==> src/rtl/fir_sequencer.sv <==
// Burst sequencer in front of an external FIR. It feeds the input samples, then
// zero-flushes the tap line, and returns results through a credit-guarded FIFO.
//
// state | meaning
// ------+---------------------------------------------------------------
// IDLE  | waiting for i_start; a zero-length start only pulses o_done
// FEED  | passing len input samples to the FIR, one ce per transfer
// FLUSH | issuing TAPS-1 zero samples so every input reaches all taps
// DRAIN | waiting until all results are out of the pipe and accepted
module fir_sequencer #(
  parameter int TAPS    = 8,
  parameter int FIR_LAT = 1,
  parameter int DEPTH   = 4,
  parameter int LEN_W   = 16
) (
  input  logic                i_clk,
  input  logic                i_rst,
  input  logic                i_start,
  input  logic [LEN_W-1:0]    i_len,
  output logic                o_busy,
  input  logic                i_s_valid,
  input  logic signed [11:0]  i_s_data,
  output logic                o_s_ready,
  output logic                o_fir_ce,
  output logic signed [11:0]  o_fir_sample,
  input  logic signed [30:0]  i_fir_result,
  input  logic                i_fir_valid,
  output logic                o_r_valid,
  output logic signed [30:0]  o_r_data,
  output logic                o_r_last,
  input  logic                i_r_ready,
  output logic                o_done,
  output logic                o_err
);

  localparam int AW = (DEPTH > 1) ? $clog2(DEPTH) : 1;
  // occupancy width leaves room for fifo_count + inflight without overflow
  localparam int CW = $clog2(DEPTH + 1) + 1;
  localparam int FW = (TAPS > 2) ? $clog2(TAPS - 1) : 1;
  localparam int RW = LEN_W + 1;

  typedef enum logic [1:0] {IDLE, FEED, FLUSH, DRAIN} state_t;

  state_t                    state_q, state_d;
  logic                      done_q, done_d;
  logic [LEN_W-1:0]          len_q;
  logic [LEN_W-1:0]          feed_cnt_q;
  logic [FW-1:0]             flush_cnt_q;
  logic [RW-1:0]             out_cnt_q;
  logic [RW-1:0]             total;
  logic [FIR_LAT-1:0]        ce_pipe_q;
  logic                      delayed;
  logic [CW-1:0]             inflight;
  logic                      credit_ok;
  logic                      xfer;
  logic                      flush_ce;
  logic                      ce;
  logic                      push;
  logic                      pop;
  logic                      mismatch;
  logic                      err_q;
  logic                      accept_start;

  logic signed [30:0]        mem_q [DEPTH];
  logic [AW-1:0]             wr_ptr_q, rd_ptr_q;
  logic [CW-1:0]             count_q;

  function automatic logic [AW-1:0] ptr_inc(input logic [AW-1:0] p);
    return (p == AW'(DEPTH - 1)) ? '0 : p + 1'b1;
  endfunction

  assign total    = {1'b0, len_q} + RW'(TAPS - 1);
  assign delayed  = ce_pipe_q[FIR_LAT-1];
  assign push     = delayed;
  assign pop      = o_r_valid && i_r_ready;
  assign mismatch = delayed != i_fir_valid;

  always_comb begin
    inflight = '0;
    for (int i = 0; i < FIR_LAT; i++) begin
      inflight = inflight + CW'(ce_pipe_q[i]);
    end
  end

  // results already queued plus those still inside the FIR must fit the FIFO
  assign credit_ok    = (count_q + inflight) < CW'(DEPTH);
  assign xfer         = (state_q == FEED) && i_s_valid && credit_ok;
  assign flush_ce     = (state_q == FLUSH) && credit_ok;
  assign ce           = xfer || flush_ce;
  assign accept_start = (state_q == IDLE) && i_start && (i_len != '0);

  always_ff @(posedge i_clk or posedge i_rst) begin
    if (i_rst) begin
      state_q <= IDLE;
      done_q  <= 1'b0;
    end else begin
      state_q <= state_d;
      done_q  <= done_d;
    end
  end

  always_comb begin
    state_d      = state_q;
    done_d       = 1'b0;
    o_s_ready    = 1'b0;
    o_fir_ce     = ce;
    o_fir_sample = '0;
    case (state_q)
      IDLE: begin
        if (i_start) begin
          if (i_len != '0) state_d = FEED;
          else             done_d  = 1'b1;
        end
      end
      FEED: begin
        o_s_ready = credit_ok;
        if (xfer) begin
          o_fir_sample = i_s_data;
          if (feed_cnt_q == len_q - LEN_W'(1)) begin
            state_d = (TAPS == 1) ? DRAIN : FLUSH;
          end
        end
      end
      FLUSH: begin
        if (flush_ce && (flush_cnt_q == FW'(TAPS - 2))) state_d = DRAIN;
      end
      DRAIN: begin
        if ((count_q == '0) && (inflight == '0) && (out_cnt_q == total)) begin
          state_d = IDLE;
          done_d  = 1'b1;
        end
      end
      default: state_d = IDLE;
    endcase
  end

  always_ff @(posedge i_clk or posedge i_rst) begin
    if (i_rst) begin
      len_q       <= '0;
      feed_cnt_q  <= '0;
      flush_cnt_q <= '0;
      out_cnt_q   <= '0;
      ce_pipe_q   <= '0;
      err_q       <= 1'b0;
      wr_ptr_q    <= '0;
      rd_ptr_q    <= '0;
      count_q     <= '0;
    end else begin
      if (accept_start) begin
        len_q       <= i_len;
        feed_cnt_q  <= '0;
        flush_cnt_q <= '0;
        out_cnt_q   <= '0;
      end else begin
        if (xfer)     feed_cnt_q  <= feed_cnt_q + 1'b1;
        if (flush_ce) flush_cnt_q <= flush_cnt_q + 1'b1;
        if (pop)      out_cnt_q   <= out_cnt_q + 1'b1;
      end
      ce_pipe_q <= (ce_pipe_q << 1) | FIR_LAT'(ce);
      if (mismatch) err_q <= 1'b1;
      if (push) wr_ptr_q <= ptr_inc(wr_ptr_q);
      if (pop)  rd_ptr_q <= ptr_inc(rd_ptr_q);
      case ({push, pop})
        2'b10:   count_q <= count_q + 1'b1;
        2'b01:   count_q <= count_q - 1'b1;
        default: count_q <= count_q;
      endcase
    end
  end

  // storage needs no reset: the read port is gated by o_r_valid
  always_ff @(posedge i_clk) begin
    if (push) mem_q[wr_ptr_q] <= i_fir_result;
  end

  assign o_busy    = state_q != IDLE;
  assign o_done    = done_q;
  assign o_err     = err_q || mismatch;
  assign o_r_valid = count_q != '0;
  assign o_r_data  = o_r_valid ? mem_q[rd_ptr_q] : '0;
  assign o_r_last  = o_r_valid && (out_cnt_q == total - RW'(1));

endmodule
==> config.mk <==
export PLATFORM = ihp-sg13g2
export DESIGN_NAME = fir_sequencer
export DESIGN_NICKNAME = d
export VERILOG_FILES = /design/src/rtl/fir_sequencer.sv
export SDC_FILE = /design/constraint.sdc
export NUM_CORES = 1
export LEC_CHECK = 0
export BUFFER_PORTS_ARGS = -buffer_cell sg13g2_buf_4
export CAP_MARGIN = 0
export CORE_MARGIN = 25
export CORE_UTILIZATION = 59
export DETAILED_ROUTE_END_ITERATION = 16
export GPL_TIMING_DRIVEN = 0
export HOLD_SLACK_MARGIN = 0.15
export PLACE_DENSITY = 0.89
export SLEW_MARGIN = 20
export SYNTH_ARGS = -nofsm -noshare
export SYNTH_HDL_FRONTEND = slang
export SYNTH_SLANG_ARGS = --single-unit
==> constraint.sdc <==
create_clock -name i_clk -period 2.3 [get_ports i_clk]
set_input_delay 0.69 -clock i_clk [delete_from_list [all_inputs] [get_ports i_clk]]
set_output_delay 0.69 -clock i_clk [all_outputs]
set_load 0.005 [all_outputs]
======== Word level (Yosys, flattened, before mapping) ========
Memories as Yosys holds them, arrays and structs flattened.
Index checks and enable logic that the tools add are counted.
Widths: inputs -> output; s select.
storage, ports and cells
  bits in latches ......................... 0
  memories ................................ 1
  ROM bits ................................ 0
  word-level logic and storage cells ...... 91
  input bits .............................. 65
  bits in registers ....................... 65
  bits in writable memories ............... 124
  output and inout port bits .............. 50
operators by class
  shift-type cells ........................ 0
  equality and inequality tests ........... 18
  reductions and logical operators ........ 23
  divide/modulo/power cells ............... 0
  order comparisons ....................... 1
  muxes and demuxes ....................... 26
  bitwise operators ....................... 0
  multipliers ............................. 0
  add/sub/neg operators ................... 11
memory list
  name   words  bits a word  read ports  clocked after memory_dff  write ports  line  text
  mem_q  4      31           1           0                         1            64    logic signed [30:0] mem_q [DEPTH];
operators by type and width
  operator               count
  $eq 17x17->1           2
  $mux 17                2
  $mux 16                2
  $mux 31                1
  $mux 12                2
  $add 16x3->17 const B  1
  $add 17x1->17 const B  1
  $sub 17x1->17 const B  1
  $add 16x1->16 const B  1
  $eq 16x16->1           1
  $mux 2                 8
  $reduce_bool 16->1     1
  $sub 16x1->16 const B  1
  $eq 2x2->1 const B     5
  $logic_and 1x1->1      10
  $reduce_bool 2->1      5
  $logic_not 4->1        2
  $pmux 2 s4             1
  $pmux 4 s2             1
  $mux 1                 6
  $mux 3                 2
  $ne 2x1->1 const B     3
  $ne 2x2->1 const B     3
  $reduce_and 6->1       1
  other kinds (13)       16

======== Logic depth before layout (Yosys ltp) ========
Gate-level depths: netlist of the first run.
  depth in word-level cells ............... 6
  mapped depth ............................ 10
  mapped depth without buffers ............ 7

======== Worst setup path after synthesis of the first run ========
OpenSTA, ideal clock, no wires.
  path type ............................... register to output
  from .................................... reg len_q[9]
  to ...................................... out o_r_last
  arrival ................................. 1.285 ns
  path buffers ............................ 3
  required time ........................... 1.610 ns
  slack ................................... 0.325 ns
  stages on the path, launching flop included .. 10
  cell sequence ........................... dfrbpq_1 buf_8 nand4_1 buf_4 nor4_1 buf_4 nand4_1 a221oi_1 nand4_1 a221oi_1
between the ends
  word-level cells in the longest chain between the ends .. 4
ends and longest elaborated chain
  item                    line  text
  start, declared         46    logic [LEN_W-1:0] len_q;
  start signal, assigned  150   len_q <= i_len;
  $add 16x3->17           72    assign total = {1'b0, len_q} + RW'(TAPS - 1);
  $sub 17x1->17           181   assign o_r_last = o_r_valid && (out_cnt_q == total - RW'(1));
  $eq 17x17->1            181
  $logic_and 1x1->1       181
  end, declared           30    output logic o_r_last,
No other way between the ends.

======== Worst setup path in the final report of the first run ========
  from .................................... reg len_q[8]
  to ...................................... out o_r_last
Same word-level chain as after synthesis.

==> impl_results.md, run 1 <==
* # Taps at 0
* Worst hold endpoint: err_q
* Clock Power Share at 0.320
* I/O Buffers at 113
* Hold Path Depth at 1
* Diodes inserted at 0
* Reg2reg start: len_q[1]
* Final hold viol count at 0
* Final Skew at 16.9 ps
* Critical path class: reg2out
* Max_cap viols at 0
* Count of non-filler cells in the finished layout at 1323
* Ys Warns at 1
* Avg WL per Cell at 32.1 um
* Crit start category: register
* Sw power at around 1.9 mW
* R2r endpoint: state_q[0]
* Placer Congestion at between 0.5 and 0.6
* Leading area contributor after synthesis: dfrbpq_1
* Starting Density at 0.606
* WHS at roughly 300 ps
* Tcrit/Tclk final at 1.16
* Status: finished, violations left
* Worst hold start: err_q
* Hold bufs inserted after CTS at 0
* Final WS setup at -369 ps
* VDD IR-drop max at 5.87 mV
* Cell Area, Synth at 0.0187 mm^2
* Register area share after synthesis at 0.496
* Max-slew headroom at 0.810
* Critical Path Sink Type: output pin
* Max H-tree Level at 5
* Dpl hpwl at 28700 um
* Post-Syn Area per Cell at 20.2 um^2
* Most common cell in the synthesized netlist: dfrbpq_1
* Synth unique cells at 34
* Setup TNS at -369 ps
* Clock Latency Late Sink at 390 ps
* Post-Route WL at 42400 um
* Failing checks: fanout limit, setup timing
* TritonCTS Buffers at 49
* CTS tree: done
* Worst-Margin Slew at about 480 ps
* Place WS at -370 ps
* R2R setup slack at roughly 80 ps
* Die area at 0.0519 mm^2
* Share of layout cells above drive strength 1 at 0.192
* Yosys reg bits at between 150 and 200
* Die X-Extent at 228 um
* Vias per Instance at 6.37
* Dominant cells by area after synthesis: dfrbpq_1, mux2_1, mux4_1
* Pins over their fanout limit at 1
* Final setup fails at 1
* Final core occ at 0.778
* Worst Path Max Fanout at 8
* Drt drc at 0
* Worst EP required at 1610 ps
* Clock Tree Buf Depth at 3
* Top Ports at around 120
* Switching share of power at 0.196
* Pwr dens at a little over 400 mW/mm^2
* Clock Tree Root: buf_8
* RSZ-0062 raised after global routing: true
* Prevailing post-synth register cell: dfrbpq_1
* Mapped Cells at 925
* Cells on worst reg2reg path at 21
* Cell area after placement at 0.0216 mm^2
* Nets at ~1400
* Worst Path Arrival at roughly 2000 ps
* Reg power frac at 0.475
* Initial antenna violation count at 0
* Vias at 8425
* Comb pwr share at 0.205
* First-pass GRT wire length at 63200 um
* Row cnt at 46
* Clock transition at path regs at 30 ps
* Commonest cells in the netlist: dfrbpq_1, mux2_1, nor2_1, buf_1, nor2b_1
* Largest net degree at the start of global routing at 17
* Post-route cell area at between 0.02 and 0.025 mm^2
* GRT Total Usage at 0.105
* Clock sinks at 189
* First-pass iteration count of the detailed router at 5
* F_max at 0.375 GHz
* Vias in the first global route at 8599
* GR Overflow Total at 0
* Layout overhead on the synthesized area at 28.4%
* Die Span Y at 228 um
* Synth top area share at 0.496
* Leak at 649 nW
* Worst Hold Class: reg2reg
* Final Max Slew Viols at 0
* Fillers at ~1100
* Post-route antenna net violation count at 0
* Internal at 7.86 mW
* Design Power at 9.78 mW
* Placed Instances at 1215
* Final min period at 2670 ps
* Core Area at 0.0308 mm^2
* Drt initial violations at 539
flip-flops by register name, indices dropped and copies added, names as in the netlist:
signal / count
state_q: 2
rd_ptr_q: 2
count_q: 4
o_done: 1
flush_cnt_q: 3
wr_ptr_q: 2
err_q: 1
ce_pipe_q: 1
feed_cnt_q: 16
mem_q: 124
len_q: 16
out_cnt_q: 17
cell families (layout without fill, tap and decap cells):
kind of cell | Yosys count | after routing | share of synthesized area
other cells | 1 | 124 | 0.000389
flops | 189 | 189 | 0.496
buf+inv | 111 | 386 | 0.0540
mux | 170 | 170 | 0.198
compound gates | 63 | 63 | 0.0340
simple gates | 315 | 315 | 0.158
xor+xnor | 76 | 76 | 0.0591
how the worst max path moves through the flow:
stage,depth (start not counted),endpoint,start
2_1_floorplan,1,ce_pipe_q,i_rst
3_3_place_gp,2,len_q[12],i_rst
3_5_place_dp,12,o_r_last,len_q[5]
4_1_cts,12,o_r_last,len_q[9]
5_1_grt,11,o_r_last,len_q[7]
6_report,13,o_r_last,len_q[8]
metal layers:
layer / GRT usage / vias to the layer above / wire, um
Metal5: 0 / - / 44
Metal4: 0.00661 / 12 / 2940
Metal3: 0.158 / 417 / 17500
Metal2: 0.270 / 3923 / 21900
Metal1: - / 4073 / -
area by class of cell:
| type | instances | area, um^2 | area share |
|---|---|---|---|
| clock inverter | 3 | 16.3 | 0.000682 |
| sequential | 189 | 9280 | 0.387 |
| buffer | 78 | 864 | 0.0360 |
| clock buffer | 49 | 1500 | 0.0628 |
| inverter | 27 | 147 | 0.00613 |
| timing repair buffer | 229 | 2800 | 0.117 |
| multi-input combinational | 624 | 8460 | 0.353 |
| tie | 124 | 900 | 0.0376 |
worst max-delay path, stage by stage (launching register included):
cell	delay, ps
dfrbpq_2	220
nand3_1	130
buf_2	170
nor4_2	150
buf_4	140
buf_8	80
nand4_1	130
buf_1	100
buf_1	70
buf_1	80
or3_1	130
nand4_1	50
a221oi_1	50
buf_4	100
power groups by stage:
stage | logic [mW] | registers (mW) | clock network (mW)
6_report | 2.00 | 4.65 | 3.13
2_1_floorplan | 1.30 | 4.64 | 0
3_5_place_dp | 1.97 | 4.66 | 0
5_1_grt | 2.14 | 4.66 | 3.29
4_1_cts | 1.99 | 4.65 | 3.13
3_3_place_gp | 1.88 | 4.66 | 0
repair_timing:
action / 4_1_cts / 5_1_grt
gates resized for setup: 56 / 31
setup buffers: 60 / 21
gates cloned: 0 / 0
setup endpoints to repair: 35 / 27
pin swaps: 26 / 21
placed cells by master, fill, tap and decap left out, drive strengths merged, types with 25 or more instances in the layout:
cell,netlist,final
nand2,43,43
nand3,26,26
xor2,33,33
inv,27,30
dfrbpq,189,189
o21ai,25,25
mux2,139,139
mux4,31,31
tiehi,1,124
nor2,69,69
nor2b,46,46
buf,84,356
xnor2,43,43
(Power assumes the default switching activity.)
==> inputs of run 2 (changes only) <==
Settings changed: PLACE_DENSITY 0.89 to 0.91.
==> impl_results.md, run 2 (synthesized netlist as in run 1, its figures left out) <==
* Hold bufs inserted after CTS at 0 (unchanged)
* Cells on worst reg2reg path at 11 (was 21)
* Nets at 1364 (was 1387)
* Routed Metal2 length at 21100 um (was 21900 um)
* Die X-Extent at 228 um (unchanged)
* Hold Path Depth at 1 (unchanged)
* Pins over their fanout limit at 1 (unchanged)
* # Taps at 0 (unchanged)
* R2R setup slack at 480 ps (was 80 ps)
* Starting Density at 0.606 (unchanged)
* Clock Power Share at 0.319 (was 0.320)
* Placer Congestion at 0.557 (was 0.561)
* Design Power at 9.76 mW (was 9.78 mW)
* Clock Tree Buf Depth at 3 (unchanged)
* Biggest regs: mem_q: 124 flops, out_cnt_q: 17 flops (unchanged)
* Reg with most FFs: mem_q (unchanged)
* Dpl hpwl at 28100 um (was 28700 um)
* Worst hold start: err_q (unchanged)
* Layout overhead on the synthesized area at 26.8% (was 28.4%)
* Final WS setup at -423 ps (was -369 ps)
* Critical Path Sink Type: output pin (unchanged)
* Internal at 7.86 mW (about the same)
* Wire length on Metal3 at 16700 um (was 17500 um)
* Clock Latency Late Sink at 380 ps (was 390 ps)
* Crit start category: register (unchanged)
* Largest net degree at the start of global routing at 17 (unchanged)
* Vias at 8211 (was 8425)
* First-pass iteration count of the detailed router at 4 (was 5)
* Status: finished, violations left (unchanged)
* GRT Total Usage at 0.100 (was 0.105)
* Worst hold endpoint: err_q (unchanged)
* Place WS at -404 ps (was -370 ps)
* Max reg flops at 124 (unchanged)
* Die area at 0.0519 mm^2 (unchanged)
* Share of layout cells above drive strength 1 at 0.191 (was 0.192)
* Drt drc at 0 (unchanged)
* Worst Path Max Fanout at 6 (was 8)
* Max H-tree Level at 5 (unchanged)
* Sw power at 1.90 mW (was 1.92 mW)
* Commonest non-fill, non-tap cell in the layout: dfrbpq_1 (unchanged)
* Reg2reg start: len_q[10] (was len_q[1])
* Final min period at 2720 ps (was 2670 ps)
* Final core occ at 0.768 (was 0.778)
* Worst EP required at 1610 ps (about the same)
* Switching share of power at 0.194 (was 0.196)
* GR Overflow Total at 0 (unchanged)
* Clock sinks at 189 (unchanged)
* Post-route antenna net violation count at 0 (unchanged)
* Tcrit/Tclk final at 1.18 (was 1.16)
* Final Max Slew Viols at 0 (unchanged)
* VDD IR-drop max at 12.4 mV (was 5.87 mV)
* Failing checks: fanout limit, setup timing (unchanged)
* Leak at 661 nW (was 649 nW)
* Post-Route WL at 40700 um (was 42400 um)
* First-pass GRT wire length at 59900 um (was 63200 um)
* Max_cap viols at 0 (unchanged)
* Initial antenna violation count at 0 (unchanged)
* Top Ports at 115 (unchanged)
* Critical path class: reg2out (unchanged)
* Diodes inserted at 0 (unchanged)
* Commonest non-fill, non-tap cells in the layout: dfrbpq_1, mux2_1, buf_4 (unchanged)
* I/O Buffers at 113 (unchanged)
* Clock Tree Root: buf_8 (unchanged)
* Vias in the first global route at 8249 (was 8599)
* R2r endpoint: o_done (was state_q[0])
* CTS tree: done (unchanged)
* Fillers at 1112 (was 1096)
* WL Metal4 at 2850 um (was 2940 um)
* Row cnt at 46 (unchanged)
* Clock transition at path regs at 30 ps (about the same)
* Reg power frac at 0.476 (was 0.475)
* F_max at 0.367 GHz (was 0.375 GHz)
* RSZ-0062 raised after global routing: true (unchanged)
* Comb pwr share at 0.205 (about the same)
* Die Span Y at 228 um (unchanged)
* Avg WL per Cell at 31.3 um (was 32.1 um)
* Final hold viol count at 0 (unchanged)
* Drt initial violations at 585 (was 539)
* Final setup fails at 1 (unchanged)
* Pwr dens at 412 mW/mm^2 (was 408 mW/mm^2)
* Vias per Instance at 6.32 (was 6.37)
* Worst-Margin Slew at 484 ps (was 477 ps)
* TritonCTS Buffers at 49 (unchanged)
* Worst Hold Class: reg2reg (unchanged)
* Worst Path Arrival at 2030 ps (was 1980 ps)
* Final Skew at 12.5 ps (was 16.9 ps)
* Core Area at 0.0308 mm^2 (unchanged)
* Max-slew headroom at 0.807 (was 0.810)
[run 2: routing by layer]
metal,share of wire,GRT usage,vias to the layer above
Metal5,0.0011,0,-
Metal1,-,-,4039
Metal3,0.41,0.149,393
Metal2,0.52,0.264,3770
Metal4,0.070,0.00110,9
[run 2: how the worst max path moves through the flow]
stage | startpoint | cells after the start | endpoint | slack (ps)
floorplan | i_rst | 1 | ce_pipe_q | 260
global placement | i_rst | 2 | feed_cnt_q[11] | -230
detailed placement | len_q[5] | 12 | o_r_last | -400
CTS | len_q[9] | 11 | o_r_last | -340
global route | len_q[10] | 10 | o_r_last | -540
finish | len_q[3] | 10 | o_r_last | -420
[run 2: stage by stage]
stage	instances	hold WS [ps]	area (um^2)	setup TNS, ps
finish	1300	314	23700	-423
global route	1300	326	23700	-555
detailed placement	1215	299	21600	-404
CTS	1287	309	23400	-343
floorplan	1048	261	19600	0
global placement	1161	274	21200	-13540
[run 2: layout make-up]
cell class | count | area (um^2) | share of cell area
Clock buffer | 49 | 1500 | 0.0636
Inverter | 27 | 147 | 0.00621
Tie cell | 124 | 900 | 0.0380
Multi-Input combinational cell | 624 | 8440 | 0.357
Timing Repair Buffer | 205 | 2570 | 0.109
Sequential cell | 189 | 9280 | 0.392
Clock inverter | 3 | 16.3 | 0.000690
Buffer | 79 | 811 | 0.0343
[run 2: worst max-delay path, cell delays in order (launching register included)]
cell and delay (ps):
dfrbpq_1 220, nand4_1 170, buf_4 130, nor4_2 140
buf_4 130, buf_8 70, nand4_1 150, a221oi_1 190
nand4_1 150, a221oi_1 150, buf_4 150
[run 2: power by group through the flow]
stage / sequential [mW] / combinational [mW] / clock, mW
3_3_place_gp: 4.66 / 1.89 / 0
3_5_place_dp: 4.65 / 1.95 / 0
5_1_grt: 4.65 / 2.13 / 3.27
6_report: 4.64 / 2.00 / 3.11
4_1_cts: 4.64 / 1.98 / 3.11
2_1_floorplan: 4.64 / 1.30 / 0
[run 2: timing repair]
| item | 4_1_cts | 5_1_grt |
|---|---|---|
| gates resized for setup | 47 | 29 |
| setup buffers | 22 | 17 |
| setup endpoints to repair | 37 | 30 |
| pin swaps | 18 | 17 |
